**src/rtl/fcore_vector_decoder_if.sv**
```systemverilog
// Handshake bundle between the fetch stream, the fCore vector decoder and the operand fetch stage.
// The master side is the environment (fetch + register file), the slave side is the decoder.
interface fcore_vector_decoder_if #(
    parameter int INSTRUCTION_WIDTH  = 32,
    parameter int OPCODE_WIDTH       = 5,
    parameter int REG_ADDR_WIDTH     = 4,
    parameter int CHANNEL_ADDR_WIDTH = 8
);
    localparam int ADDR_WIDTH = REG_ADDR_WIDTH + CHANNEL_ADDR_WIDTH;

    logic [INSTRUCTION_WIDTH-1:0]  instr_data;
    logic [CHANNEL_ADDR_WIDTH-1:0] instr_dest;
    logic                          instr_valid;
    logic                          instr_ready;

    logic                          op_ready;
    logic                          op_valid;
    logic [OPCODE_WIDTH-1:0]       op_opcode;
    logic [ADDR_WIDTH-1:0]         op_a_addr;
    logic [ADDR_WIDTH-1:0]         op_b_addr;
    logic [ADDR_WIDTH-1:0]         op_c_addr;
    logic [ADDR_WIDTH-1:0]         op_dest;
    logic [INSTRUCTION_WIDTH-1:0]  op_immediate;
    logic                          op_imm_sel;

    modport master (
        output instr_data, instr_dest, instr_valid, op_ready,
        input  instr_ready, op_valid, op_opcode, op_a_addr, op_b_addr, op_c_addr,
               op_dest, op_immediate, op_imm_sel
    );

    modport slave (
        input  instr_data, instr_dest, instr_valid, op_ready,
        output instr_ready, op_valid, op_opcode, op_a_addr, op_b_addr, op_c_addr,
               op_dest, op_immediate, op_imm_sel
    );
endinterface

```
**src/rtl/fcore_vector_decoder.sv**
```systemverilog
// fCore vector decoder: one instruction per cycle into channel-offset register addresses,
// with RAW scoreboard stalls, two-word LDC and broadcast replay across channels.
//
// state      | meaning
// S_RUN      | accept and decode instructions
// S_LDC_WAIT | next accepted word is the LDC constant
// S_BCAST    | replay latched instruction on channels 1..n-1
// S_HALT     | STOP seen, wait for enable to drop
module fcore_vector_decoder #(
    parameter int INSTRUCTION_WIDTH  = 32,
    parameter int OPCODE_WIDTH       = 5,
    parameter int REG_ADDR_WIDTH     = 4,
    parameter int CHANNEL_ADDR_WIDTH = 8,
    parameter int IMMEDIATE_WIDTH    = 12,
    parameter int MAX_CHANNELS       = 255,
    parameter int PIPELINE_DEPTH     = 4
) (
    input  logic                          clock,
    input  logic                          reset,
    input  logic                          enable,
    input  logic [CHANNEL_ADDR_WIDTH-1:0] n_channels,
    fcore_vector_decoder_if.slave         bus,
    output logic                          hazard_stall,
    output logic                          core_stop
);
    localparam int IW  = INSTRUCTION_WIDTH;
    localparam int OW  = OPCODE_WIDTH;
    localparam int RAW = REG_ADDR_WIDTH;
    localparam int CW  = CHANNEL_ADDR_WIDTH;
    localparam int AW  = REG_ADDR_WIDTH + CHANNEL_ADDR_WIDTH;
    // The op writing back in a given cycle is visible to a read in that same cycle,
    // so only the younger PIPELINE_DEPTH-1 issues can still cause a RAW hazard.
    localparam int SB_DEPTH = (PIPELINE_DEPTH > 1) ? PIPELINE_DEPTH - 1 : 1;

    localparam logic [OW-1:0] OP_NOP    = OW'(0);
    localparam logic [OW-1:0] OP_ADD    = OW'(1);
    localparam logic [OW-1:0] OP_SUB    = OW'(2);
    localparam logic [OW-1:0] OP_MUL    = OW'(3);
    localparam logic [OW-1:0] OP_ITF    = OW'(4);
    localparam logic [OW-1:0] OP_FTI    = OW'(5);
    localparam logic [OW-1:0] OP_LDC    = OW'(6);
    localparam logic [OW-1:0] OP_LDR    = OW'(7);
    localparam logic [OW-1:0] OP_BGT    = OW'(8);
    localparam logic [OW-1:0] OP_BLE    = OW'(9);
    localparam logic [OW-1:0] OP_BEQ    = OW'(10);
    localparam logic [OW-1:0] OP_BNE    = OW'(11);
    localparam logic [OW-1:0] OP_LAND   = OW'(12);
    localparam logic [OW-1:0] OP_LOR    = OW'(13);
    localparam logic [OW-1:0] OP_LNOT   = OW'(14);
    localparam logic [OW-1:0] OP_LXOR   = OW'(15);
    localparam logic [OW-1:0] OP_SATP   = OW'(16);
    localparam logic [OW-1:0] OP_SATN   = OW'(17);
    localparam logic [OW-1:0] OP_REC    = OW'(18);
    localparam logic [OW-1:0] OP_POPCNT = OW'(19);
    localparam logic [OW-1:0] OP_ABS    = OW'(20);
    localparam logic [OW-1:0] OP_BSET   = OW'(21);
    localparam logic [OW-1:0] OP_BSEL   = OW'(22);
    localparam logic [OW-1:0] OP_STOP   = OW'(31);

    typedef enum logic [1:0] {S_RUN, S_LDC_WAIT, S_BCAST, S_HALT} state_t;
    state_t state_q, state_d;

    logic [OW-1:0]              held_opc;
    logic [RAW-1:0]             held_a, held_b, held_d;
    logic [IMMEDIATE_WIDTH-1:0] held_immf;
    logic                       held_bflag;
    logic [CW-1:0]              held_dest;
    logic [IW-1:0]              held_const;
    logic [CW-1:0]              bc_cnt, bc_last, n_eff;

    logic [OW-1:0]              c_opc;
    logic [RAW-1:0]             c_a, c_b, c_d;
    logic [IMMEDIATE_WIDTH-1:0] c_immf;
    logic                       c_bflag;
    logic [CW-1:0]              c_chan;
    logic [IW-1:0]              c_const;

    logic is_3op, is_bset, is_2op, is_ldr, is_ldc, is_stop;
    logic use_a, use_b, use_c, c_issue, c_imm_sel;
    logic [AW-1:0] c_a_addr, c_b_addr, c_c_addr, c_dest;
    logic [IW-1:0] c_imm;

    logic [SB_DEPTH-1:0] sb_valid;
    logic [AW-1:0]       sb_dest [SB_DEPTH];

    logic hazard, slot_free, accepting, instr_ready, fire, bc_go, issue;
    logic load_held, load_const, start_bc, stop_d;

    logic            op_valid_q, op_imm_sel_q;
    logic [OW-1:0]   op_opcode_q;
    logic [AW-1:0]   op_a_q, op_b_q, op_c_q, op_dest_q;
    logic [IW-1:0]   op_imm_q;

    always_comb begin
        n_eff = n_channels;
        if (n_channels == '0)
            n_eff = CW'(1);
        else if (int'(n_channels) > MAX_CHANNELS)
            n_eff = CW'(MAX_CHANNELS);
    end

    // Candidate comes from the bus in RUN, from the latched instruction otherwise.
    always_comb begin
        c_opc   = bus.instr_data[OW-1:0];
        c_a     = bus.instr_data[OW +: RAW];
        c_b     = bus.instr_data[OW+RAW +: RAW];
        c_d     = bus.instr_data[OW+2*RAW +: RAW];
        c_immf  = bus.instr_data[OW+RAW +: IMMEDIATE_WIDTH];
        c_bflag = bus.instr_data[IW-1];
        c_chan  = c_bflag ? '0 : bus.instr_dest;
        c_const = held_const;
        if (state_q == S_LDC_WAIT || state_q == S_BCAST) begin
            c_opc   = held_opc;
            c_a     = held_a;
            c_b     = held_b;
            c_d     = held_d;
            c_immf  = held_immf;
            c_bflag = held_bflag;
            if (state_q == S_BCAST) begin
                c_chan = bc_cnt;
            end else begin
                c_chan  = held_bflag ? '0 : held_dest;
                c_const = bus.instr_data;
            end
        end
    end

    always_comb begin
        is_3op  = 1'b0;
        is_bset = 1'b0;
        is_2op  = 1'b0;
        is_ldr  = 1'b0;
        is_ldc  = 1'b0;
        is_stop = 1'b0;
        case (c_opc)
            OP_ADD, OP_SUB, OP_MUL, OP_BGT, OP_BLE, OP_BEQ, OP_BNE,
            OP_LAND, OP_LOR, OP_LXOR, OP_BSEL, OP_SATP, OP_SATN: is_3op = 1'b1;
            OP_BSET:                                             is_bset = 1'b1;
            OP_REC, OP_FTI, OP_ITF, OP_ABS, OP_POPCNT, OP_LNOT:  is_2op = 1'b1;
            OP_LDR:                                              is_ldr = 1'b1;
            OP_LDC:                                              is_ldc = 1'b1;
            OP_STOP:                                             is_stop = 1'b1;
            OP_NOP:                                              ;
            default:                                             ;
        endcase
    end

    always_comb begin
        c_a_addr  = '0;
        c_b_addr  = '0;
        c_c_addr  = '0;
        c_dest    = '0;
        c_imm     = '0;
        c_imm_sel = 1'b0;
        use_a     = 1'b0;
        use_b     = 1'b0;
        use_c     = 1'b0;
        c_issue   = 1'b0;
        if (is_3op) begin
            c_issue  = 1'b1;
            use_a    = 1'b1;
            use_b    = 1'b1;
            c_a_addr = {c_chan, c_a};
            c_b_addr = {c_chan, c_b};
            c_dest   = {c_chan, c_d};
        end else if (is_bset) begin
            c_issue  = 1'b1;
            use_a    = 1'b1;
            use_b    = 1'b1;
            use_c    = 1'b1;
            c_a_addr = {c_chan, c_a};
            c_b_addr = {c_chan, c_b};
            c_c_addr = {c_chan, c_d};
            c_dest   = {c_chan, c_a};
        end else if (is_2op) begin
            c_issue  = 1'b1;
            use_a    = 1'b1;
            c_a_addr = {c_chan, c_a};
            c_dest   = {c_chan, c_b};
        end else if (is_ldr) begin
            c_issue   = 1'b1;
            c_dest    = {c_chan, c_a};
            c_imm     = IW'(c_immf);
            c_imm_sel = 1'b1;
        end else if (is_ldc) begin
            // First LDC word in RUN only opens the constant slot.
            c_issue   = (state_q != S_RUN);
            c_dest    = {c_chan, c_a};
            c_imm     = c_const;
            c_imm_sel = 1'b1;
        end
    end

    always_comb begin
        hazard = 1'b0;
        for (int i = 0; i < SB_DEPTH; i++) begin
            if (sb_valid[i] && ((use_a && sb_dest[i] == c_a_addr) ||
                                (use_b && sb_dest[i] == c_b_addr) ||
                                (use_c && sb_dest[i] == c_c_addr)))
                hazard = 1'b1;
        end
    end

    assign slot_free   = !op_valid_q || bus.op_ready;
    assign accepting   = (state_q == S_RUN) || (state_q == S_LDC_WAIT);
    assign instr_ready = !reset && enable && accepting && !hazard && slot_free;
    assign fire        = bus.instr_valid && instr_ready;
    assign bc_go       = (state_q == S_BCAST) && enable && slot_free && !hazard;
    assign issue       = (fire && c_issue) || bc_go;
    assign hazard_stall = !reset && enable && slot_free && hazard &&
                          ((accepting && bus.instr_valid) || state_q == S_BCAST);

    always_ff @(posedge clock or posedge reset) begin
        if (reset)
            state_q <= S_RUN;
        else
            state_q <= state_d;
    end

    always_comb begin
        state_d    = state_q;
        load_held  = 1'b0;
        load_const = 1'b0;
        start_bc   = 1'b0;
        stop_d     = 1'b0;
        case (state_q)
            S_RUN: begin
                if (fire) begin
                    if (is_ldc) begin
                        load_held = 1'b1;
                        state_d   = S_LDC_WAIT;
                    end else if (is_stop) begin
                        stop_d  = 1'b1;
                        state_d = S_HALT;
                    end else if (c_issue && c_bflag && n_eff > CW'(1)) begin
                        load_held = 1'b1;
                        start_bc  = 1'b1;
                        state_d   = S_BCAST;
                    end
                end
            end
            S_LDC_WAIT: begin
                if (fire) begin
                    if (held_bflag && n_eff > CW'(1)) begin
                        load_const = 1'b1;
                        start_bc   = 1'b1;
                        state_d    = S_BCAST;
                    end else begin
                        state_d = S_RUN;
                    end
                end
            end
            S_BCAST: begin
                if (bc_go && bc_cnt == bc_last)
                    state_d = S_RUN;
            end
            S_HALT: begin
                if (!enable)
                    state_d = S_RUN;
            end
            default: state_d = S_RUN;
        endcase
    end

    always_ff @(posedge clock or posedge reset) begin
        if (reset) begin
            core_stop    <= 1'b0;
            held_opc     <= '0;
            held_a       <= '0;
            held_b       <= '0;
            held_d       <= '0;
            held_immf    <= '0;
            held_bflag   <= 1'b0;
            held_dest    <= '0;
            held_const   <= '0;
            bc_cnt       <= '0;
            bc_last      <= '0;
            op_valid_q   <= 1'b0;
            op_opcode_q  <= '0;
            op_a_q       <= '0;
            op_b_q       <= '0;
            op_c_q       <= '0;
            op_dest_q    <= '0;
            op_imm_q     <= '0;
            op_imm_sel_q <= 1'b0;
            sb_valid     <= '0;
            for (int i = 0; i < SB_DEPTH; i++)
                sb_dest[i] <= '0;
        end else begin
            core_stop <= stop_d;
            if (load_held) begin
                held_opc   <= c_opc;
                held_a     <= c_a;
                held_b     <= c_b;
                held_d     <= c_d;
                held_immf  <= c_immf;
                held_bflag <= c_bflag;
                held_dest  <= bus.instr_dest;
            end
            if (load_const)
                held_const <= bus.instr_data;
            if (start_bc) begin
                bc_cnt  <= CW'(1);
                bc_last <= n_eff - CW'(1);
            end else if (bc_go) begin
                bc_cnt <= bc_cnt + CW'(1);
            end
            if (issue) begin
                op_valid_q   <= 1'b1;
                op_opcode_q  <= c_opc;
                op_a_q       <= c_a_addr;
                op_b_q       <= c_b_addr;
                op_c_q       <= c_c_addr;
                op_dest_q    <= c_dest;
                op_imm_q     <= c_imm;
                op_imm_sel_q <= c_imm_sel;
            end else if (bus.op_ready) begin
                op_valid_q <= 1'b0;
            end
            sb_valid[0] <= issue;
            sb_dest[0]  <= issue ? c_dest : '0;
            for (int i = 1; i < SB_DEPTH; i++) begin
                sb_valid[i] <= sb_valid[i-1];
                sb_dest[i]  <= sb_dest[i-1];
            end
        end
    end

    assign bus.instr_ready  = instr_ready;
    assign bus.op_valid     = op_valid_q;
    assign bus.op_opcode    = op_opcode_q;
    assign bus.op_a_addr    = op_a_q;
    assign bus.op_b_addr    = op_b_q;
    assign bus.op_c_addr    = op_c_q;
    assign bus.op_dest      = op_dest_q;
    assign bus.op_immediate = op_imm_q;
    assign bus.op_imm_sel   = op_imm_sel_q;
endmodule

```
**src/flat_wrapper.sv**
```systemverilog
// flat-port wrapper written by rule: the top's interface ports become plain ports
module fcore_vector_decoder_flat 
#(
    parameter int INSTRUCTION_WIDTH  = 32,
    parameter int OPCODE_WIDTH       = 5,
    parameter int REG_ADDR_WIDTH     = 4,
    parameter int CHANNEL_ADDR_WIDTH = 8,
    parameter int IMMEDIATE_WIDTH    = 12,
    parameter int MAX_CHANNELS       = 255,
    parameter int PIPELINE_DEPTH     = 4
)
  (clock, reset, enable, n_channels, hazard_stall, core_stop, bus_instr_data, bus_instr_dest, bus_instr_valid, bus_op_ready, bus_instr_ready, bus_op_valid, bus_op_opcode, bus_op_a_addr, bus_op_b_addr, bus_op_c_addr, bus_op_dest, bus_op_immediate, bus_op_imm_sel);
  fcore_vector_decoder_if #(.INSTRUCTION_WIDTH(INSTRUCTION_WIDTH), .OPCODE_WIDTH(OPCODE_WIDTH), .REG_ADDR_WIDTH(REG_ADDR_WIDTH), .CHANNEL_ADDR_WIDTH(CHANNEL_ADDR_WIDTH)) bus_i ();
  input  logic clock;
  input  logic reset;
  input  logic enable;
  input  logic [CHANNEL_ADDR_WIDTH-1:0] n_channels;
  output logic hazard_stall;
  output logic core_stop;
  input wire logic [$bits(bus_i.instr_data)-1:0] bus_instr_data;
  input wire logic [$bits(bus_i.instr_dest)-1:0] bus_instr_dest;
  input wire logic [$bits(bus_i.instr_valid)-1:0] bus_instr_valid;
  input wire logic [$bits(bus_i.op_ready)-1:0] bus_op_ready;
  output wire logic [$bits(bus_i.instr_ready)-1:0] bus_instr_ready;
  output wire logic [$bits(bus_i.op_valid)-1:0] bus_op_valid;
  output wire logic [$bits(bus_i.op_opcode)-1:0] bus_op_opcode;
  output wire logic [$bits(bus_i.op_a_addr)-1:0] bus_op_a_addr;
  output wire logic [$bits(bus_i.op_b_addr)-1:0] bus_op_b_addr;
  output wire logic [$bits(bus_i.op_c_addr)-1:0] bus_op_c_addr;
  output wire logic [$bits(bus_i.op_dest)-1:0] bus_op_dest;
  output wire logic [$bits(bus_i.op_immediate)-1:0] bus_op_immediate;
  output wire logic [$bits(bus_i.op_imm_sel)-1:0] bus_op_imm_sel;
  assign bus_i.instr_data = bus_instr_data;
  assign bus_i.instr_dest = bus_instr_dest;
  assign bus_i.instr_valid = bus_instr_valid;
  assign bus_i.op_ready = bus_op_ready;
  assign bus_instr_ready = bus_i.instr_ready;
  assign bus_op_valid = bus_i.op_valid;
  assign bus_op_opcode = bus_i.op_opcode;
  assign bus_op_a_addr = bus_i.op_a_addr;
  assign bus_op_b_addr = bus_i.op_b_addr;
  assign bus_op_c_addr = bus_i.op_c_addr;
  assign bus_op_dest = bus_i.op_dest;
  assign bus_op_immediate = bus_i.op_immediate;
  assign bus_op_imm_sel = bus_i.op_imm_sel;
  fcore_vector_decoder #(.INSTRUCTION_WIDTH(INSTRUCTION_WIDTH), .OPCODE_WIDTH(OPCODE_WIDTH), .REG_ADDR_WIDTH(REG_ADDR_WIDTH), .CHANNEL_ADDR_WIDTH(CHANNEL_ADDR_WIDTH), .IMMEDIATE_WIDTH(IMMEDIATE_WIDTH), .MAX_CHANNELS(MAX_CHANNELS), .PIPELINE_DEPTH(PIPELINE_DEPTH)) u_core (.clock(clock), .reset(reset), .enable(enable), .n_channels(n_channels), .bus(bus_i), .hazard_stall(hazard_stall), .core_stop(core_stop));
endmodule
```
**config.mk**
```make
export PLATFORM = ihp-sg13g2
export DESIGN_NAME = fcore_vector_decoder_flat
export DESIGN_NICKNAME = d
export VERILOG_FILES = /design/src/rtl/fcore_vector_decoder_if.sv /design/src/rtl/fcore_vector_decoder.sv /design/src/flat_wrapper.sv
export SDC_FILE = /design/constraint.sdc
export NUM_CORES = 1
export LEC_CHECK = 0
export ABC_CLOCK_PERIOD_IN_PS = 4400
export BUFFER_PORTS_ARGS = -buffer_cell sg13g2_buf_2
export CAP_MARGIN = 10
export CELL_PAD_IN_SITES_DETAIL_PLACEMENT = 0
export CELL_PAD_IN_SITES_GLOBAL_PLACEMENT = 2
export CORE_MARGIN = 30
export CORE_UTILIZATION = 30
export CTS_BUF_LIST = sg13g2_buf_8 sg13g2_buf_16
export DETAILED_ROUTE_END_ITERATION = 10
export PLACE_DENSITY = 0.76
export SETUP_SLACK_MARGIN = 0.02
export SLEW_MARGIN = 20
export SYNTH_ARGS = -nofsm -noshare
export SYNTH_HDL_FRONTEND = slang
export SYNTH_SLANG_ARGS = --single-unit
```
**constraint.sdc**
```tcl
create_clock -name clock -period 4.4 [get_ports clock]
set_input_delay 0.22 -clock clock [delete_from_list [all_inputs] [get_ports clock]]
set_output_delay 0.22 -clock clock [all_outputs]
set_load 0.05 [all_outputs]
```
== Word level (Yosys, flattened, before mapping) ==
Cells that the tools add are included.

* $add $sub $neg: 2
* Order comparisons: 1
* Equality and inequality tests: 41
* Mux-type cells: 84
* Reduce and logical (&&, ||, !) cells: 51

{| class="wikitable"
|+ Operator list
! kind !! count
|-
| $mux W32 || 7
|-
| $mux W12 || 14
|-
| $eq A12 B12 Y1 || 9
|-
| $mux W8 || 7
|-
| $mux W1 || 42
|-
| $eq A5 B4 Y1 const B || 8
|-
| $eq A5 B5 Y1 const B || 8
|-
| $logic_and A1 B1 Y1 || 29
|-
| $eq A5 B3 Y1 const B || 4
|-
| $mux W2 || 8
|-
| $reduce_or A13 Y1 || 1
|-
| $mux W4 || 3
|-
| $logic_or A1 B1 Y1 || 11
|-
| $eq A5 B2 Y1 const B || 2
|-
| $add A8 B1 Y8 const B || 1
|-
| $eq A8 B8 Y1 || 1
|-
| $gt A8 B1 Y1 const B || 1
|-
| $logic_not A8 Y1 || 1
|-
| $pmux W2 S4 || 1
|-
| $sub A8 B1 Y8 const B || 1
|-
| $reduce_bool A2 Y1 || 3
|-
| $reduce_or A6 Y1 || 1
|-
| $eq A5 B1 Y1 const B || 1
|-
| $mux W5 || 1
|-
| 9 further kinds || 14
|}

* Register bits: 215
* Logic and storage cells: 203

== Logic depth before layout (Yosys ltp) ==
Gate-level depths: netlist of run 1.

* Depth after elaboration: 24
* Depth in mapped cells: 17
* Gate-level depth less buffers: 10

== Least setup slack after synthesis of run 1 ==
OpenSTA, ideal clock, no wires.

* Path type: register -> output
* Start: register u_core.state_q[1]
* End: output hazard_stall
* Arrival time: 1.903 ns
* Path slack: 2.277 ns
* Cell stages (with the launch flop): 16
* Buffers on the path: 5
* Cell sequence: dfrbpq_1 xor2_1 buf_4 buf_2 mux2_1 xor2_1 nor4_1 nand4_1 nor4_1 a221oi_1 buf_2 nand3_1 buf_2 buf_2 o21ai_1 inv_1

* Cells in the longest elaborated chain, start to end: 19
* Elaborated cells on any way between the ends: 83

{| class="wikitable"
|+ Ends and longest elaborated chain
! item !! RTL line !! RTL
|-
| start, declared || fcore_vector_decoder.sv:61 || <nowiki>state_t state_q, state_d;</nowiki>
|-
| start signal, assigned || fcore_vector_decoder.sv:217 || <nowiki>state_q <= state_d;</nowiki>
|-
| $eq A2 B1 Y1 or $eq A2 B2 Y1 (tied branches) || -- ||
|-
| $logic_or A1 B1 Y1 || fcore_vector_decoder.sv:112 || <nowiki>if (state_q == S_LDC_WAIT || state_q == S_BCAST) begin</nowiki>
|-
| $mux W5 || fcore_vector_decoder.sv:112 ||
|-
| $eq A5 B5 Y1, or another cell as far along || fcore_vector_decoder.sv:135 || <nowiki>case (c_opc)</nowiki>
|-
| $reduce_or A6 Y1 || fcore_vector_decoder.sv:135 ||
|-
| $mux W1 || fcore_vector_decoder.sv:135 ||
|-
| $mux W12 || fcore_vector_decoder.sv:175 || <nowiki>end else if (is_2op) begin</nowiki>
|-
| $mux W12 || fcore_vector_decoder.sv:166 || <nowiki>end else if (is_bset) begin</nowiki>
|-
| $mux W12 || fcore_vector_decoder.sv:159 || <nowiki>if (is_3op) begin</nowiki>
|-
| $eq A12 B12 Y1 || fcore_vector_decoder.sv:197 || <nowiki>if (sb_valid[i] && ((use_a && sb_dest[i] == c_a_addr) ||</nowiki>
|-
| $logic_and A1 B1 Y1 || fcore_vector_decoder.sv:197 ||
|-
| $logic_or A1 B1 Y1 || fcore_vector_decoder.sv:197 ||
|-
| $logic_or A1 B1 Y1 || fcore_vector_decoder.sv:198 || <nowiki>(use_b && sb_dest[i] == c_b_addr) ||</nowiki>
|-
| $logic_and A1 B1 Y1 || fcore_vector_decoder.sv:197 ||
|-
| $mux W1 (3 in series) || fcore_vector_decoder.sv:197 ||
|-
| $logic_and A1 B1 Y1 || fcore_vector_decoder.sv:210 || <nowiki>assign hazard_stall = !reset && enable && slot_free && hazard &&</nowiki>
|-
| $logic_and A1 B1 Y1 * || fcore_vector_decoder.sv:210 ||
|-
| end, declared || flat_wrapper.sv:18 || <nowiki>output logic hazard_stall;</nowiki>
|}

Mark *: on every way between the ends. The rest lies on a longest branch, timed or not.

== Worst setup path after layout of run 1 ==
* Start: register u_core.state_q[1]
* End: register u_core.op_dest_q[6], in the netlist u_core.bus.op_dest[6]

* Cells in the longest elaborated chain, start to end: 23
* Elaborated cells on any way between the ends: 104

{| class="wikitable"
|+ Ends and longest elaborated chain
! item !! RTL line !! RTL
|-
| $eq A2 B1 Y1 or $eq A2 B2 Y1 (tied branches) || -- ||
|-
| $logic_or A1 B1 Y1 || fcore_vector_decoder.sv:112 ||
|-
| $mux W5 || fcore_vector_decoder.sv:112 ||
|-
| $eq A5 B5 Y1, or another cell as far along || fcore_vector_decoder.sv:135 ||
|-
| $reduce_or A6 Y1 || fcore_vector_decoder.sv:135 ||
|-
| $mux W1 || fcore_vector_decoder.sv:135 ||
|-
| $mux W12 || fcore_vector_decoder.sv:175 ||
|-
| $mux W12 || fcore_vector_decoder.sv:166 ||
|-
| [4 not listed] || -- ||
|-
| $logic_or A1 B1 Y1 || fcore_vector_decoder.sv:198 ||
|-
| $logic_and A1 B1 Y1 || fcore_vector_decoder.sv:197 ||
|-
| $mux W1 (3 in series) || fcore_vector_decoder.sv:197 ||
|-
| $logic_not A1 Y1 || fcore_vector_decoder.sv:206, fcore_vector_decoder.sv:208 ||
|-
| $logic_and A1 B1 Y1 (2 in series) || fcore_vector_decoder.sv:206 || <nowiki>assign instr_ready = !reset && enable && accepting && !hazard && slot_free;</nowiki>
|-
| $logic_and A1 B1 Y1 || fcore_vector_decoder.sv:207 || <nowiki>assign fire = bus.instr_valid && instr_ready;</nowiki>
|-
| $logic_and A1 B1 Y1 || fcore_vector_decoder.sv:209 || <nowiki>assign issue = (fire && c_issue) || bc_go;</nowiki>
|-
| $logic_or A1 B1 Y1 || fcore_vector_decoder.sv:209 ||
|-
| end signal, assigned || fcore_vector_decoder.sv:314 || <nowiki>op_dest_q <= c_dest;</nowiki>
|-
| end, declared || fcore_vector_decoder.sv:91 || <nowiki>logic [AW-1:0] op_a_q, op_b_q, op_c_q, op_dest_q;</nowiki>
|}

Parallel ways exist; a longest one is shown, timed or not.
A chain may end at the register's enable or synchronous reset.

==> summary.md, run 1 <==
| Metric | Value |
|---|---|
| DIE HEIGHT | 320 um |
| Placement Setup Slack | slightly above 700 ps |
| Syn_nets | 1126 |
| Clock Root Buffer | buf_8 |
| Final WS setup | 720 ps |
| Detailed Place HPWL | between 30000 and 40000 um |
| Initial Util | 0.303 |
| Setup repair bufs after CTS | 0 |
| Yosys warns | 1 |
| Core ar. | 0.0666 mm2 |
| # port buffers | 142 |
| Gr usage total | 0.0579 |
| Vias | 8132 |
| Wire length per cell | 36.5 um |
| Initial antenna violation count | 0 |
| Yosys top cell area share | 0.521 |
| Full die area | slightly above 0.1 mm2 |
| Most common cell after layout, fill and taps aside | dfrbpq_1 |
| Synth-to-Final Area Change | 11.8% |
| First-pass GRT wire length | between 60000 and 70000 um |
| Layout Skew | 10.6 ps |
| Worst hold path type | in2reg |
| Crit. End Element | flip-flop |
| GRT overflow | 0 |
| Crit path arrival time | roughly 3900 ps |
| CTS clk-pin slew, worst paths | 30 ps |
| Initial DRC count | 365 |
| Cell area after synthesis | 0.0202 mm2 |
| Final Cycle Share | 0.836 |
| Sequential share of the synthesized area | 0.521 |
| Max-fanout violation count | 0 |
| Post-DR vias/cell | 6.46 |
| CTS tree | built |
| Slew @ Worst Pin | 620 ps |
| Post-CTS Resized | 0 |
| Status | completed |
| Largest net degree at the start of global routing | 9 |
| Syn Area/Cell | between 15 and 20 um2 |
| VDD IR max | 4220 uV |
| Mapped Cells | between 1000 and 1500 |
| Crit Path Class | reg2reg |
| Final setup vio count | 0 |
| Worst-path maximum fanout | 8 |
| Maximum clock path buffer count | 3 |
| Row count | 68 |
| Commonest non-fill, non-tap cells in the layout | dfrbpq_1, buf_2, mux2_1, buf_1, o21ai_1 |
| Total CTS buffers | 32 |
| # diodes | 0 |
| Final Hold Violating Endpoints | 0 |
| WHS Path Cells | 2 |
| Fmax | roughly 270 MHz |
| Relative slew slack | 0.753 |
| P_leak | 2880 nW |
| #FFs+latches synth | 215 |
| Clock latency on the worst-skew pair | 310 ps |
| TritonRoute pass-1 iters | 6 |
| Synth area leaders | dfrbpq_1, mux2_1, a21o_1, o21ai_1, xnor2_1 |
| Distinct cells, synth | 34 |
| R2R cell count | 18 |
| Unrepaired setup endpoints after global routing | no |
| H-tree depth | 2 |
| Share of post-route cells with drive strength above 1 | 0.148 |
| Cell Pwr Density | 310 mW/mm2 |
| Clock tree sinks | ~220 |
| DR DRC count | 0 |
| Final net count | 1311 |
| # Taps | 0 |
| Fin crit period | 3680 ps |
| I/O pin count | 143 |
| Critical Path RT | 4570 ps |
| Worst setup SP type | flip-flop |
| ANT nets after route | 0 |
| GPL Wtd Cong | 0.526 |
| Hold buffer count at cts | 0 |
| Max Slew Vio Count | 0 |
| Top_reg_cell synth | dfrbpq_1 |
| Total Power | 7.01 mW |
| Final wirelength | 46000 um |
| Max-cap violations | 0 |
| Vias in the first global route | 8735 |
| Post-synth top area cell | dfrbpq_1 |
| Fin Setup TNS | 0 ps |
| Die width | 320 um |
logic make-up (layout without fill, tap and decap cells):
| kind of cell | Yosys count | count (layout) | synth area share |
|---|---|---|---|
| simple gates | 305 | 305 | 0.138 |
| compound gates | 216 | 216 | 0.113 |
| flops | 215 | 215 | 0.521 |
| buf+inv | 143 | 328 | 0.0670 |
| mux | 118 | 118 | 0.106 |
| xor+xnor | 76 | 76 | 0.0546 |
power by group:
group / switching (mW) / internal [mW]
clock network: 0.555 / 1.00
registers: 0.226 / 3.29
logic: 1.19 / 0.741
total: 1.97 / 5.04
flip-flops by register name, summed over array words and instances, names as in the netlist, 5 cells and up:
signal and cells:
u_core.held_const 32, u_core.bus.op_b_addr 12, u_core.bus.op_immediate 32, u_core.bus.op_opcode 5, u_core.bc_cnt 8, u_core.held_immf 12
u_core.bus.op_c_addr 12, u_core.bus.op_dest 12, u_core.sb_dest 36, u_core.bc_last 8, u_core.held_opc 5, u_core.bus.op_a_addr 12
u_core.held_dest 8
worst paths after layout:
path | end | startpoint | slack, ps
worst max register to register | u_core.bus.op_dest[6] | u_core.state_q[1] | 720
worst min register to register | u_core.sb_dest[19] | u_core.sb_dest[31] | 210
worst max-delay path | u_core.bus.op_dest[6] | u_core.state_q[1] | 720
max in group asynchronous | u_core.bus.op_immediate[16] | reset | 2880
min in group asynchronous | u_core.sb_dest[18] | reset | 290
worst min-delay path | u_core.held_dest[0] | bus_instr_dest[0] | 110
layout make-up:
type,instances,area [um2]
flip-flops and latches,215,10500
repair buffers,259,2160
fillers,4261,44000
clock buffers,33,1390
clock inverters,1,5.44
multi-input cells,715,8320
inverters,35,191
worst max-delay path, stage by stage, from the launching register on:
cell and delay (ps):
dfrbpq_1 250, xor2_1 420, buf_1 250, buf_1 220
buf_1 240, mux2_1 290, xor2_1 130, nor4_1 290
nand4_1 170, nor4_1 140, a221oi_1 130, nand4_1 150
buf_8 120, buf_1 160, buf_1 140, buf_1 150
buf_1 170, nand2_1 80, o21ai_1 40
stage by stage:
step                       util  std cells  cell area, um2  hold WS, ps
final                     0.339       1258           22600          115
after global routing      0.339       1258           22600         81.1
after CTS                 0.339       1258           22600         90.3
after detailed placement  0.318       1224           21200          199
after global placement    0.318       1224           21200          198
after floorplan               -       1073           20200          191
cells in the mapped netlist, drive strengths merged (14+ instances only):
cell,number
dfrbpq,215
nand3,14
xor2,37
nand2b,18
a22oi,20
nand4,19
o21ai,78
inv,35
a21oi,44
mux2,118
buf,108
a21o,65
nor3,65
and2,34
xnor2,39
nand2,60
nor2,42
per-layer routing:
metal	GRT usage	routed length, um	vias up
Metal1	-	-	4256
Metal2	0.136	23900	3788
Metal3	0.0989	21700	84
Metal4	0	326	4
Metal5	0	18	-
Power figures use the tool's default switching activity.
==> run 2, diff against run 1 <==
Settings changed: ABC_AREA from default to 1, ABC_CLOCK_PERIOD_IN_PS 4400 to 3100, PLACE_DENSITY 0.76 to 0.8.
Clock period 4.4 ns to 3.1 ns, I/O delays scaled along.
==> summary.md, run 2 <==
| Metric | Value |
|---|---|
| Worst R2R End | u_core.held_immf[8] (was u_core.bus.op_dest[6]) |
| Final Cycle Share | 0.930 |
| Count leader, synth | nand2_1 (was dfrbpq_1) |
| RR Startpoint | u_core.state_q[0] (was u_core.state_q[1]) |
| Yosys top cell area share | 0.501 (was 0.521) |
| Total CTS buffers | 32 (unchanged) |
| Wire length per cell | 28.9 um (was 36.5 um) |
| Sequential share of the synthesized area | 0.501 (was 0.521) |
| Relative slew slack | 0.797 (was 0.753) |
| Final Hold Violating Endpoints | 0 (unchanged) |
| H-tree depth | 2 (unchanged) |
| TritonRoute pass-1 iters | 4 (was 6) |
| Placement Setup Slack | -75.4 ps (was 727 ps) |
| Max-fanout violation count | 0 (unchanged) |
| Syn_nets | 1542 (was 1126) |
| Status | completed (unchanged) |
| Mapped Cells | 1489 (was 1073) |
| # port buffers | 142 (unchanged) |
| ANT nets after route | 0 (unchanged) |
| Full die area | 0.105 mm2 (was 0.102 mm2) |
| DR DRC count | 0 (unchanged) |
| Setup slack, reg-to-reg | 230 ps (was 720 ps) |
| Most common cell after layout, fill and taps aside | nand2_1 (was dfrbpq_1) |
| Int Power | 8.10 mW (was 5.04 mW) |
| Syn Area/Cell | 14.1 um2 (was 18.8 um2) |
| Final wirelength | 53000 um (was 46000 um) |
| Max reg flops | 36 (unchanged) |
| Share of post-route cells with drive strength above 1 | 0.170 (was 0.148) |
| Initial DRC count | 450 (was 365) |
| Cell Pwr Density | 489 mW/mm2 (was 310 mW/mm2) |
| Worst hold path type | in2reg (unchanged) |
| Maximum clock path buffer count | 3 (unchanged) |
| R2R cell count | 23 (was 18) |
| Initial antenna violation count | 0 (unchanged) |
| Largest net degree at the start of global routing | 9 (unchanged) |
| CTS clk-pin slew, worst paths | 30 ps (about the same) |
| Unrepaired setup endpoints after global routing | yes (was no) |
| Cell Chain, Critical Path | xnor2_1, buf_8, buf_1, buf_2, o21ai_1, inv_1, nor2_2, xnor2_1, nand2_1, nor3_1, buf_2, nand2_1, nor2b_2, buf_1, a21oi_2, nor2_2, buf_1, nor2_2, buf_8 (was xor2_1, buf_1, buf_1, buf_1, mux2_1, xor2_1, nor4_1, nand4_1, nor4_1, a221oi_1, nand4_1, buf_8, buf_1, buf_1, buf_1, buf_1, nand2_1, o21ai_1) |
| Critical Path RT | 2940 ps (was 4570 ps) |
| NetSw | 4.24 mW (was 1.97 mW) |
| Commonest non-fill, non-tap cells in the layout | nand2_1, inv_1, dfrbpq_1, o21ai_1, buf_2 (was dfrbpq_1, buf_2, mux2_1, buf_1, o21ai_1) |
| Layout Skew | 11.3 ps (was 10.6 ps) |
| CP max stage cell | o21ai_1 (was xor2_1) |
| Distinct cells, synth | 30 (was 34) |
| Clock latency on the worst-skew pair | 310 ps (about the same) |
| VDD IR max | 15300 uV (was 4220 uV) |
| Post-synth top area cell | dfrbpq_1 (unchanged) |
| CTS tree | built (unchanged) |
| Worst setup SP type | flip-flop (unchanged) |
| Largest Register | u_core.sb_dest (unchanged) |
| # Taps | 0 (unchanged) |
| Final net count | 1885 (was 1311) |
| Final WS setup | 218 ps (was 720 ps) |
| Row count | 69 (was 68) |
| Core ar. | 0.0689 mm2 (was 0.0666 mm2) |
| Fin crit period | 2880 ps |
| DIE HEIGHT | 325 um (was 320 um) |
| Detailed Place HPWL | 43200 um (was 36900 um) |
| Net Sw Frac | 0.344 (was 0.281) |
| #FFs+latches synth | 215 (unchanged) |
| Clock power share | 0.181 (was 0.223) |
| Hold buffer count at cts | 0 (unchanged) |
| Synth top cells by count | nand2_1, inv_1, dfrbpq_1, o21ai_1, nor2_1 (was dfrbpq_1, mux2_1, o21ai_1, a21o_1, nor3_1) |
| Vias in the first global route | 10800 (was 8735) |
| GRT overflow | 0 (unchanged) |
| Crit path from | u_core.state_q[0] (was u_core.state_q[1]) |
| Final setup vio count | 0 (unchanged) |
| Max Slew Vio Count | 0 (unchanged) |
| Synth area leaders | dfrbpq_1, nand2_1, o21ai_1, inv_1, nor2_1 (was dfrbpq_1, mux2_1, a21o_1, o21ai_1, xnor2_1) |
| Clock tree sinks | 215 (unchanged) |
| Clock Root Buffer | buf_8 (unchanged) |
| I/O pin count | 143 (unchanged) |
| GPL Wtd Cong | 0.514 (was 0.526) |
| Top_reg_cell synth | dfrbpq_1 (unchanged) |
| Crit. End Element | output pin (was flip-flop) |
| Max-cap violations | 0 (unchanged) |
| Initial Util | 0.305 (was 0.303) |
| Synth-to-Final Area Change | 20.0% (was 11.8%) |
| Slew @ Worst Pin | 509 ps (was 620 ps) |
| First-pass GRT wire length | 78500 um (was 67600 um) |
| Vias | 10500 (was 8132) |
| # diodes | 0 (unchanged) |
| Fmax | 347 MHz |
| Gr usage total | 0.0638 (was 0.0579) |
| Worst-path maximum fanout | 8 (unchanged) |
| Post-DR vias/cell | 5.74 (was 6.46) |
| Die width | 325 um (was 320 um) |
| Gate power share | 0.397 (was 0.275) |
| Cell area after synthesis | 0.0210 mm2 (was 0.0202 mm2) |
| P_leak | 2830 nW (was 2880 nW) |
| Crit Path Class | reg2out (was reg2reg) |
| Crit path arrival time | 2730 ps (was 3850 ps) |
| Seq pwr share | 0.422 (was 0.502) |
| Hold_ws | 26.6 ps (was 115 ps) |
| CP endpoint | hazard_stall (was u_core.bus.op_dest[6]) |
| Slowest stage delay, CP | 260 ps (was 420 ps) |
| Yosys warns | 1 (unchanged) |
-- run 2: changes by cell type after synthesis, moves of 28 or more --
cell | previous run | this run
and2_1 | 34 | 3
nor3_1 | 62 | 20
a21o_1 | 65 | 2
nand3_1 | 14 | 45
nand2_1 | 60 | 359
o21ai_1 | 78 | 202
nor2_1 | 38 | 154
mux2_1 | 118 | 1
inv_1 | 35 | 221
xor2_1 | 37 | 9
-- run 2: worst min-delay path by stage --
stage | start | endpoint | cells past startpoint
floorplan | u_core.sb_dest[22] | u_core.sb_dest[10] | 0
global placement | u_core.sb_valid[1] | u_core.sb_valid[2] | 0
detailed placement | u_core.sb_valid[1] | u_core.sb_valid[2] | 0
CTS | bus_instr_dest[3] | u_core.held_dest[3] | 3
global route | bus_instr_dest[3] | u_core.held_dest[3] | 3
finish | bus_instr_dest[0] | u_core.held_dest[0] | 3
-- run 2: final cells by class --
type                            count  area, um2
Clock inverter                      1       5.44
Fill cell                        4599      43600
Multi-Input combinational cell    979       8440
Clock buffer                       33       1390
Sequential cell                   215      10500
Timing Repair Buffer              380       3630
Inverter                          224       1230
-- run 2: worst max-delay path: cells and delay by family, from the launching register on --
kind            cells  cell delay, ps
buf+inv             8            1000
simple gates        7             610
compound gates      2             350
xor+xnor            2             240
flops               1             210
-- run 2: timing repair --
action                                  4_1_cts  5_1_grt
setup buffers                                 6       28
hold endpoints to repair                      0        0
endpoints found under the setup margin       24      186
resized for setup                             8       38
pin swaps                                     3       14
-- run 2: metal layers --
layer | vias to the layer above | global-route usage | wire length [um]
Metal5 | - | 0 | 0
Metal4 | 0 | 0.000477 | 1090
Metal3 | 158 | 0.0999 | 22700
Metal2 | 4826 | 0.161 | 29200
Metal1 | 5530 | - | -
-- run 2: power by group through the flow --
| stage | combinational, mW | clock (mW) | sequential (mW) |
|---|---|---|---|
| 6_report | 4.90 | 2.24 | 5.20 |
| 5_1_grt | 5.40 | 2.37 | 5.27 |
| 4_1_cts | 4.71 | 2.27 | 5.21 |
| 3_5_place_dp | 4.60 | 0 | 5.24 |
| 3_3_place_gp | 4.61 | 0 | 5.23 |
| 2_1_floorplan | 2.76 | 0 | 5.54 |
-- run 2: cells by family (layout without fill, tap and decap cells) --
family	after synthesis	count (layout)	synth area share
AOI/OAI and AO/OA	279	279	0.123
xor gates and xnor gates	38	38	0.0262
buffers and inverters	295	638	0.103
DFF	215	215	0.501
muxes	1	1	0.000863
and+or+nand+nor	661	661	0.246
-- run 2: stage by stage --
step | cell area [um2] | setup TNS, ps | std cells | util | power, mW
final | 25200 | 0 | 1832 | 0.366 | 12.3
after global routing | 25200 | -32.3 | 1832 | 0.366 | 13.0
after CTS | 24800 | 0 | 1804 | 0.360 | 12.2
after detailed placement | 23300 | -455 | 1764 | 0.339 | 9.84
after global placement | 23300 | 0 | 1760 | 0.338 | 9.83
after floorplan | 21000 | 0 | 1489 | - | 8.30
==> run 3, diff against run 2 <==
Settings changed: CORE_UTILIZATION 30 to 34, PLACE_DENSITY 0.8 to 0.88.
==> summary.md, run 3 (synthesized netlist as in run 2, its figures left out) <==
| Metric | Value |
|---|---|
| Fin crit period | 3040 ps (was 2880 ps) |
| Max-cap violations | 0 (unchanged) |
| H-tree depth | 2 (unchanged) |
| Initial antenna violation count | 0 (unchanged) |
| CP most frequent cell | buf_1 |
| Full die area | 0.0952 mm2 (was 0.105 mm2) |
| Final setup vio count | 0 (unchanged) |
| Clock Root Buffer | buf_8 (unchanged) |
| # Taps | 0 (unchanged) |
| Max Slew Vio Count | 0 (unchanged) |
| Synth-to-Final Area Change | 20.0% (about the same) |
| Worst hold path type | in2reg (unchanged) |
| CP max stage cell | dfrbpq_2 (was o21ai_1) |
| # port buffers | 142 (unchanged) |
| GRT overflow | 0 (unchanged) |
| Crit path arrival time | 3220 ps (was 2730 ps) |
| TritonRoute pass-1 iters | 5 (was 4) |
| RR Startpoint | u_core.state_q[1] (was u_core.state_q[0]) |
| Total Power | 12.4 mW (was 12.3 mW) |
| Placement Setup Slack | -39.1 ps (was -75.4 ps) |
| GPL Wtd Cong | 0.517 (was 0.514) |
| Largest Register | u_core.sb_dest (unchanged) |
| Slew @ Worst Pin | 530 ps (was 509 ps) |
| Net Sw Frac | 0.346 (was 0.344) |
| NetSw | 4.30 mW (was 4.24 mW) |
| Seq pwr share | 0.419 (was 0.422) |
| Post-DR vias/cell | 5.80 (was 5.74) |
| Critical Path RT | 3280 ps (was 2940 ps) |
| Gate power share | 0.401 (was 0.397) |
| # diodes | 0 (unchanged) |
| ANT nets after route | 0 (unchanged) |
| Slowest stage delay, CP | 200 ps (was 260 ps) |
| Status | completed (unchanged) |
| Die width | 309 um (was 325 um) |
| Initial Util | 0.345 (was 0.305) |
| CTS clk-pin slew, worst paths | 30 ps (about the same) |
| Cell Pwr Density | 492 mW/mm2 (was 489 mW/mm2) |
| Relative slew slack | 0.788 (was 0.797) |
| Worst setup SP type | flip-flop (unchanged) |
| Crit. End Element | flip-flop (was output pin) |
| Total CTS buffers | 32 (unchanged) |
| Int Power | 8.11 mW (was 8.10 mW) |
| Crit Path Class | reg2reg (was reg2out) |
| Initial DRC count | 534 (was 450) |
| Max-fanout violation count | 0 (unchanged) |
| Most common cell after layout, fill and taps aside | nand2_1 (unchanged) |
| Largest net degree at the start of global routing | 9 (unchanged) |
| Metal3 routed WL | 22600 um (was 22700 um) |
| I/O pin count | 143 (unchanged) |
| R2R cell count | 38 (was 23) |
| Worst-path maximum fanout | 6 (was 8) |
| DR DRC count | 0 (unchanged) |
| Final Cycle Share | 0.979 (was 0.930) |
| CTS tree | built (unchanged) |
| Fmax | 329 MHz (was 347 MHz) |
| Hold_ws | 30.4 ps (was 26.6 ps) |
| Row count | 65 (was 69) |
| Vias in the first global route | 10900 (was 10800) |
| Maximum clock path buffer count | 3 (unchanged) |
| DIE HEIGHT | 309 um (was 325 um) |
| Final wirelength | 52500 um (was 53000 um) |
| Wire length per cell | 28.3 um (was 28.9 um) |
| Setup slack, reg-to-reg | 60 ps (was 230 ps) |
| Crit path from | u_core.state_q[1] (was u_core.state_q[0]) |
| Commonest non-fill, non-tap cells in the layout | nand2_1, inv_1, dfrbpq_1, o21ai_1, buf_1 (was nand2_1, inv_1, dfrbpq_1, o21ai_1, buf_2) |
| Max reg flops | 36 (unchanged) |
| Final WS setup | 63.9 ps (was 218 ps) |
| First-pass GRT wire length | 77100 um (was 78500 um) |
| Clock latency on the worst-skew pair | 310 ps (about the same) |
| Gr usage total | 0.0701 (was 0.0638) |
| Final Hold Violating Endpoints | 0 (unchanged) |
| Metal2 WL | 27700 um (was 29200 um) |
| WL Metal4 | 2150 um (was 1090 um) |
| CP endpoint | u_core.bus.op_opcode[2] (was hazard_stall) |
| Layout Skew | 12.3 ps (was 11.3 ps) |
| Vias | 10800 (was 10500) |
| Clock power share | 0.180 (was 0.181) |
| VDD IR max | 22500 uV (was 15300 uV) |
| Final net count | 1906 (was 1885) |
| P_leak | 2350 nW (was 2830 nW) |
| Detailed Place HPWL | 42000 um (was 43200 um) |
| Clock tree sinks | 215 (unchanged) |
| Worst R2R End | u_core.bus.op_opcode[2] (was u_core.held_immf[8]) |
| Share of post-route cells with drive strength above 1 | 0.162 (was 0.170) |
| Core ar. | 0.0610 mm2 (was 0.0689 mm2) |
-- run 3: cell types whose count changed in the layout (fill, tap and decap cells not counted), sizes merged --
| cell | previous run | this run |
|---|---|---|
| buf | 413 | 434 |
-- run 3: how the worst min path moves through the flow --
stage                       startpoint                  end  slack (ps)  cells after the start
detailed placement  u_core.sb_dest[22]   u_core.sb_dest[10]         200                      0
floorplan           u_core.sb_dest[22]   u_core.sb_dest[10]         190                      0
global route         bus_instr_dest[5]  u_core.held_dest[5]           9                      3
global placement    u_core.sb_dest[22]   u_core.sb_dest[10]         190                      0
CTS                  bus_instr_dest[5]  u_core.held_dest[5]           4                      3
finish               bus_instr_dest[5]  u_core.held_dest[5]          30                      3
-- run 3: power groups by stage --
stage	combinational, mW	clock [mW]	sequential, mW
after floorplan	2.76	0	5.54
after global placement	4.48	0	5.22
after detailed placement	4.49	0	5.23
after CTS	4.58	2.26	5.20
after global routing	5.49	2.36	5.26
final	4.98	2.24	5.20
-- run 3: repair_timing --
item                                    CTS  global route
pin swaps                                 4             7
gates cloned                              0             0
gates resized for setup                   8            50
setup buffers                            10            50
endpoints found under the setup margin    7           178
hold buffers                              0             0
-- run 3: metrics by stage --
step           TNS (ps)  cell area (um2)  cells   util
2_1_floorplan         0            21000   1489      -
6_report              0            25200   1853  0.414
3_3_place_gp          0            23100   1757  0.379
5_1_grt            -173            25200   1853  0.414
3_5_place_dp       -166            23100   1759  0.379
4_1_cts               0            24700   1803  0.404
-- run 3: cell type report --
class                   count  area, um2
clock buffers              33       1390
inverters                 224       1240
fillers                  3900      35800
flip-flops and latches    215      10500
clock inverters             1       5.44
multi-input cells         979       8440
repair buffers            401       3610
-- run 3: worst max-delay path, delay by kind of cell (launching register included) --
family	cells	cell delay, ps
flops	1	200
buf+inv	33	2340
compound gates	1	50
xor+xnor	1	90
simple gates	3	240
-- run 3: layer usage --
layer / global-route usage / share of wire / vias to the layer above
Metal5: 0 / 0.00084 / -
Metal4: 0.00243 / 0.041 / 7
Metal3: 0.111 / 0.43 / 282
Metal2: 0.173 / 0.53 / 4897
Metal1: - / - / 5567
